--- src/rtl/disp_pkg.sv ---
`default_nettype none
// ============================================================================
// Module      : disp_pkg
// Description : Shared constants, slot-state encoding and helpers for the
//               hex display scanner.
// Revision    : 1.0 - initial release
// ============================================================================
package disp_pkg;

  localparam int DEFAULT_REFRESH_DIV = 50000;
  localparam int DEFAULT_DEAD_CYCLES = 500;

  // Phase within one digit slot
  typedef enum logic [0:0] {
    SLOT_DEAD = 1'b0,
    SLOT_SHOW = 1'b1
  } slot_state_t;

  // Level that turns a digit driver on for the selected polarity
  function automatic logic dig_on(input int active_low);
    return (active_low != 0) ? 1'b0 : 1'b1;
  endfunction

  // Level that turns a digit driver off for the selected polarity
  function automatic logic dig_off(input int active_low);
    return (active_low != 0) ? 1'b1 : 1'b0;
  endfunction

  // Width of the digit index; never narrower than one bit
  function automatic int idx_width(input int n);
    return (n < 2) ? 1 : $clog2(n);
  endfunction

endpackage
`default_nettype wire

--- src/rtl/slot_timer.sv ---
`default_nettype none
// ============================================================================
// Module      : slot_timer
// Description : Per-slot cycle counter with wrap detection, DEAD/SHOW phase
//               tracking and a registered slot-start pulse.
// Revision    : 1.0 - initial release
// ============================================================================
module slot_timer
  import disp_pkg::*;
#(
  parameter int REFRESH_DIV = DEFAULT_REFRESH_DIV,
  parameter int DEAD_CYCLES = DEFAULT_DEAD_CYCLES
) (
  input  logic clk,
  input  logic rst,
  output logic wrap,
  output logic show_nxt,
  output logic slot_start
);

  localparam int CW = $clog2(REFRESH_DIV);
  // With no dead time every slot opens directly in SHOW
  localparam slot_state_t START_STATE = (DEAD_CYCLES == 0) ? SLOT_SHOW : SLOT_DEAD;

  logic [CW-1:0] cnt_q;
  logic [CW-1:0] cnt_d;
  slot_state_t   state_q;
  slot_state_t   state_d;
  logic          slot_start_q;
  logic          slot_start_d;

  // Counter advance and wrap detection at the last cycle of a slot
  always_comb begin
    wrap         = (cnt_q == CW'(REFRESH_DIV - 1));
    cnt_d        = wrap ? '0 : cnt_q + CW'(1);
    slot_start_d = wrap;
  end

  // Next phase, evaluated against the counter value of the coming cycle
  always_comb begin
    state_d = state_q;
    case (state_q)
      SLOT_DEAD: if (cnt_d == CW'(DEAD_CYCLES)) state_d = SLOT_SHOW;
      SLOT_SHOW: if (wrap) state_d = START_STATE;
      default:   state_d = START_STATE;
    endcase
    show_nxt = (state_d == SLOT_SHOW);
  end

  // Counter, phase and pulse registers
  always_ff @(posedge clk) begin
    if (rst) begin
      cnt_q        <= '0;
      state_q      <= START_STATE;
      slot_start_q <= 1'b1;
    end else begin
      cnt_q        <= cnt_d;
      state_q      <= state_d;
      slot_start_q <= slot_start_d;
    end
  end

  assign slot_start = slot_start_q;

endmodule
`default_nettype wire

--- src/rtl/hex_display_scanner.sv ---
`default_nettype none
// ============================================================================
// Module      : hex_display_scanner
// Description : Time-multiplexed scanner for a multi-digit 7-segment display.
//               Keeps a shadow copy of the value, walks the digits, inserts
//               dead time per slot and optionally blanks leading zeros.
// Revision    : 1.0 - initial release
// ============================================================================
module hex_display_scanner
  import disp_pkg::*;
#(
  parameter  int NUM_DIGITS     = 4,
  parameter  int REFRESH_DIV    = DEFAULT_REFRESH_DIV,
  parameter  int DEAD_CYCLES    = DEFAULT_DEAD_CYCLES,
  parameter  int DIG_ACTIVE_LOW = 1,
  localparam int IW             = idx_width(NUM_DIGITS)
) (
  input  logic                    clk,
  input  logic                    rst,
  input  logic [4*NUM_DIGITS-1:0] value,
  input  logic                    load,
  input  logic                    blank_lz,
  output logic [3:0]              nibble,
  output logic [NUM_DIGITS-1:0]   digit_en,
  output logic [IW-1:0]           digit_idx,
  output logic                    blank,
  output logic                    slot_start
);

  localparam logic                  ON        = dig_on(DIG_ACTIVE_LOW);
  localparam logic                  OFF       = dig_off(DIG_ACTIVE_LOW);
  localparam logic [NUM_DIGITS-1:0] ALL_OFF   = {NUM_DIGITS{OFF}};
  // Without dead time the first slot after reset is already lit on digit 0
  localparam logic [NUM_DIGITS-1:0] RST_EN    =
    (DEAD_CYCLES == 0) ? {ALL_OFF[NUM_DIGITS-1:1], ON} : ALL_OFF;
  localparam logic                  RST_BLANK = (DEAD_CYCLES != 0);

  logic                    wrap;
  logic                    show_nxt;

  logic [4*NUM_DIGITS-1:0] shadow_q, shadow_d;
  logic [IW-1:0]           idx_q, idx_d;
  logic [3:0]              nibble_q, nibble_d;
  logic                    lz_q, lz_d;
  logic [NUM_DIGITS-1:0]   digit_en_q, digit_en_d;
  logic                    blank_q, blank_d;

  logic [3:0]              sel_nib;
  logic                    sel_zero;
  logic                    zero_run;

  slot_timer #(
    .REFRESH_DIV (REFRESH_DIV),
    .DEAD_CYCLES (DEAD_CYCLES)
  ) u_slot_timer (
    .clk        (clk),
    .rst        (rst),
    .wrap       (wrap),
    .show_nxt   (show_nxt),
    .slot_start (slot_start)
  );

  // Shadow capture, digit advance, and per-slot nibble / blanking latch.
  // The slot data reads shadow_d so a load on the wrap edge is seen at once.
  always_comb begin
    shadow_d = load ? value : shadow_q;
    idx_d    = idx_q;
    if (wrap) idx_d = (idx_q == IW'(NUM_DIGITS - 1)) ? '0 : idx_q + IW'(1);

    sel_nib  = 4'h0;
    sel_zero = 1'b0;
    zero_run = 1'b1;
    for (int j = NUM_DIGITS - 1; j >= 0; j--) begin
      zero_run = zero_run && (shadow_d[4*j +: 4] == 4'h0);
      if (IW'(j) == idx_d) begin
        sel_nib  = shadow_d[4*j +: 4];
        sel_zero = zero_run;
      end
    end

    nibble_d = nibble_q;
    lz_d     = lz_q;
    if (wrap) begin
      nibble_d = sel_nib;
      lz_d     = blank_lz && (idx_d != '0) && sel_zero;
    end
  end

  // Digit enables and blank follow the phase and digit of the coming cycle
  always_comb begin
    digit_en_d = ALL_OFF;
    for (int j = 0; j < NUM_DIGITS; j++) begin
      if (show_nxt && !lz_d && (IW'(j) == idx_d)) digit_en_d[j] = ON;
    end
    blank_d = !show_nxt || lz_d;
  end

  // State and output registers
  always_ff @(posedge clk) begin
    if (rst) begin
      shadow_q   <= '0;
      idx_q      <= '0;
      nibble_q   <= 4'h0;
      lz_q       <= 1'b0;
      digit_en_q <= RST_EN;
      blank_q    <= RST_BLANK;
    end else begin
      shadow_q   <= shadow_d;
      idx_q      <= idx_d;
      nibble_q   <= nibble_d;
      lz_q       <= lz_d;
      digit_en_q <= digit_en_d;
      blank_q    <= blank_d;
    end
  end

  assign nibble    = nibble_q;
  assign digit_en  = digit_en_q;
  assign digit_idx = idx_q;
  assign blank     = blank_q;

endmodule
`default_nettype wire

--- config.mk ---
export PLATFORM = asap7
export DESIGN_NAME = hex_display_scanner
export DESIGN_NICKNAME = d
export VERILOG_FILES = /design/src/rtl/disp_pkg.sv /design/src/rtl/slot_timer.sv /design/src/rtl/hex_display_scanner.sv
export SDC_FILE = /design/constraint.sdc
export NUM_CORES = 1
export LEC_CHECK = 0
export BUFFER_PORTS_ARGS = -buffer_cell BUFx2_ASAP7_75t_R
export CORE_MARGIN = 1
export CORE_UTILIZATION = 30
export CORNER = WC
export CTS_CLUSTER_SIZE = 16
export DETAILED_ROUTE_END_ITERATION = 16
export SLEW_MARGIN = 10
export SYNTH_ARGS = -nofsm -noshare
export SYNTH_HDL_FRONTEND = slang
export SYNTH_SLANG_ARGS = --single-unit
export TNS_END_PERCENT = 5
--- constraint.sdc ---
# times in ps, capacitances in fF
create_clock -name clk -period 900 [get_ports clk]
set_input_delay 180 -clock clk [delete_from_list [all_inputs] [get_ports clk]]
set_output_delay 180 -clock clk [all_outputs]
set_load 1 [all_outputs]
==> flow_summary.json <==
{
  "post_dp_cell_area_um2": 36.3,
  "netlist_instances": 261,
  "finalHoldViolations": 0,
  "grtUsageTotal": 0.0498,
  "cp_max_fo": 29,
  "syn_avg_cell_area_um2": 0.126,
  "wl_m4_um": 44,
  "status": "finished clean",
  "ys_seq_area_frac": 0.407,
  "fmax_mhz": 1570,
  "dpl_worst_slack_ps": 174,
  "dr.pass1.iters": 3,
  "critPathRequiredTime_ps": 978,
  "drcViolationCount": 0,
  "p_leak_uw": 0.446,
  "worstHoldPathType": "reg2reg",
  "worst_pin_slew_ps": 187,
  "wl_um": 611,
  "cpMaxStageDelayCell": "INVx1",
  "netlist_area_um2": 32.9,
  "path_buf_inv": 2,
  "grt_util_m3": 0.0961,
  "drive_above_1_share": 0.329,
  "yosysWarningCount": 1,
  "m3WireLength_um": 287,
  "final_max_slew_viol_count": 0,
  "hold_buffers": 0,
  "cp_slowest_stage_delay_ps": 100,
  "final-seq-area_um2": 13.4,
  "clk_pin_slew_ps": 70,
  "cp-end-kind": "flop",
  "synth.distinct_cells": 29,
  "fin_crit_sh": 0.709,
  "p_switching_uw": 20.6,
  "layout.cells.most_common": "DFFHQNx1",
  "use_m2": 0.117,
  "m2_length_um": 261,
  "cp.arrival_ps": 716,
  "setup_viol": 0,
  "hpwl_um": 451,
  "cts_root_buf": "BUFx2",
  "rows": 38,
  "die-area_um2": 156,
  "cts_setup_buffers": 0,
  "cts.sinks": 46,
  "area_delta_synth_final_pct": 13.6,
  "slew_headroom": 0.416,
  "fin_area_um2": 37.4,
  "fin_crit_ps": 638,
  "switching_share": 0.223,
  "n_antenna_cell": 0,
  "fin_tns_setup_ps": 0,
  "htreeDepth": 2,
  "layout.nets": 305,
  "cts_tree": "done",
  "portBuffers": 31,
  "power_density_nw_per_um2": 2470,
  "clockBufferDepth": 2,
  "path_class": "in2reg",
  "layout_common_cells": "46 x DFFHQNx1, 37 x BUFx2, 26 x INVx1",
  "cts_resized": 0,
  "maxCapViolCount": 0,
  "rsz0062_at_grt": "false",
  "clock_skew_ps": 10.9,
  "peakVddDrop_uv": 1320,
  "crit_family": "buffers and inverters",
  "vias": 2179,
  "coreArea_um2": 107,
  "grt_first_pass_wirelength_um": 990,
  "drt-vias-per-instance": 6.02,
  "die_w_um": 12.5,
  "yosys_register_bits": 46,
  "drtAntennaViolNets": 0,
  "busiest_layer": "M2",
  "wl_per_cell_um": 1.69,
  "synth_fp_nets": 281,
  "grt_pass1_vias": 2092,
  "p_seq_frac": 0.537,
  "ioPinCount": 32,
  "numCtsBuffers": 5,
  "drt-initial-drc-count": 60,
  "gr-total-overflow": 0,
  "initial_core_util": 0.308,
  "crit_chain": "BUFx2, INVx1, AND2x2, AO33x2, AND4x1, OA211x2, AO221x1, OR4x2",
  "power_frac_clock": 0.368,
  "place_congestion": 0.514,
  "grt_max_degree": 30,
  "p_int_uw": 71.3,
  "fill_cells": 538,
  "globalRoutem4Util": 0.0196,
  "critPathLaunchType": "input pin",
  "multi_input_area_um2": 17.1,
  "comb_power_share": 0.094,
  "die_height_um": 12.5,
  "fin_ws_ps": 262,
  "insertion_delay_ps": 84
}
[path summary, 6_finish.rpt]
| kind | start | end | slack, ps | depth (start not counted) |
|---|---|---|---|---|
| max | load | digit_en[3] | 262 | 8 |
| min | shadow_q[0] | shadow_q[0] | 95 | 2 |
| min reg2reg | shadow_q[0] | shadow_q[0] | 95 | 2 |
| max reg2reg | u_slot_timer.cnt_q[0] | digit_en[3] | 280 | 7 |
[sequential cells by signal (all words and copies together) (netlist names)]
name                     cells
shadow_q                    16
u_slot_timer.cnt_q          16
u_slot_timer.slot_start      1
blank                        1
lz_q                         1
u_slot_timer.state_q         1
nibble                       4
digit_idx                    2
digit_en                     4
[cell type report]
| class | instances | area share |
|---|---|---|
| timing repair buffer | 32 | 0.0624 |
| sequential | 46 | 0.359 |
| inverter | 27 | 0.0320 |
| tap | 76 | 0.0592 |
| multi-input combinational | 173 | 0.458 |
| clock buffer | 8 | 0.0300 |
[worst register-to-register path, delay by kind of cell (launching register included)]
| kind | cells | stage delay [ps] |
|---|---|---|
| and+or+nand+nor | 4 | 309 |
| DFF | 1 | 120 |
| xor gates and xnor gates | 1 | 82 |
| AOI/OAI and AO/OA | 2 | 115 |
[metrics by stage]
step                power (µW)   util  hold slack [ps]  instances
detailed placement        60.3  0.339             96.6        354
floorplan                 58.3      -             92.8        261
global placement          60.3  0.339             96.7        354
global route              94.7  0.350             99.6        362
finish                    92.3  0.350             95.1        362
CTS                       92.7  0.350             95.6        362
[cells in the mapped netlist]
library cell,number,area share
AO21x1,8,0.021
BUFx2,12,0.027
AND4x1,4,0.012
INVx2,1,0.0018
XOR2x2,2,0.0097
OR4x1,7,0.022
OR2x4,2,0.0071
AND2x2,17,0.045
XNOR2x2,4,0.019
NAND2x1,25,0.066
AOI211x1,5,0.027
AND3x1,20,0.053
AO33x2,1,0.0044
BUFx3,2,0.0053
AOI21x1,2,0.0071
OR5x1,3,0.011
OA211x2,5,0.018
BUFx6f,1,0.0044
AO221x1,2,0.0089
OR3x2,1,0.0031
OR4x2,3,0.011
DFFHQNx1,46,0.41
OR3x1,15,0.040
NOR2x1,25,0.066
OAI21x1,4,0.014
OR2x2,6,0.016
OA21x2,11,0.034
INVx1,26,0.035
OA22x2,1,0.0044
[cells by family (layout without fill, tap and decap cells)]
kind of cell           Yosys count  in the layout  synth area share
AO/OA/AOI/OAI                   39             39             0.139
XOR/XNOR                         6              6            0.0292
buffers and inverters           42             67            0.0726
flip-flops                      46             46             0.407
AND/OR/NAND/NOR                128            128             0.352
[power groups by stage]
stage          Combinational, µW  Clock [µW]  Sequential, µW
2_1_floorplan               6.88           0            51.4
3_3_place_gp                8.73           0            51.5
4_1_cts                     8.79        34.3            49.6
3_5_place_dp                8.77           0            51.5
5_1_grt                     9.29        35.6            49.7
6_report                    8.72        34.0            49.6
[metal layers]
layer	vias up	share of wire
M1	918	-
M2	1158	0.43
M3	87	0.47
M4	16	0.072
M5	0	0.028
M6	0	0
M7	-	0
Power figures use the tool's default switching activity.
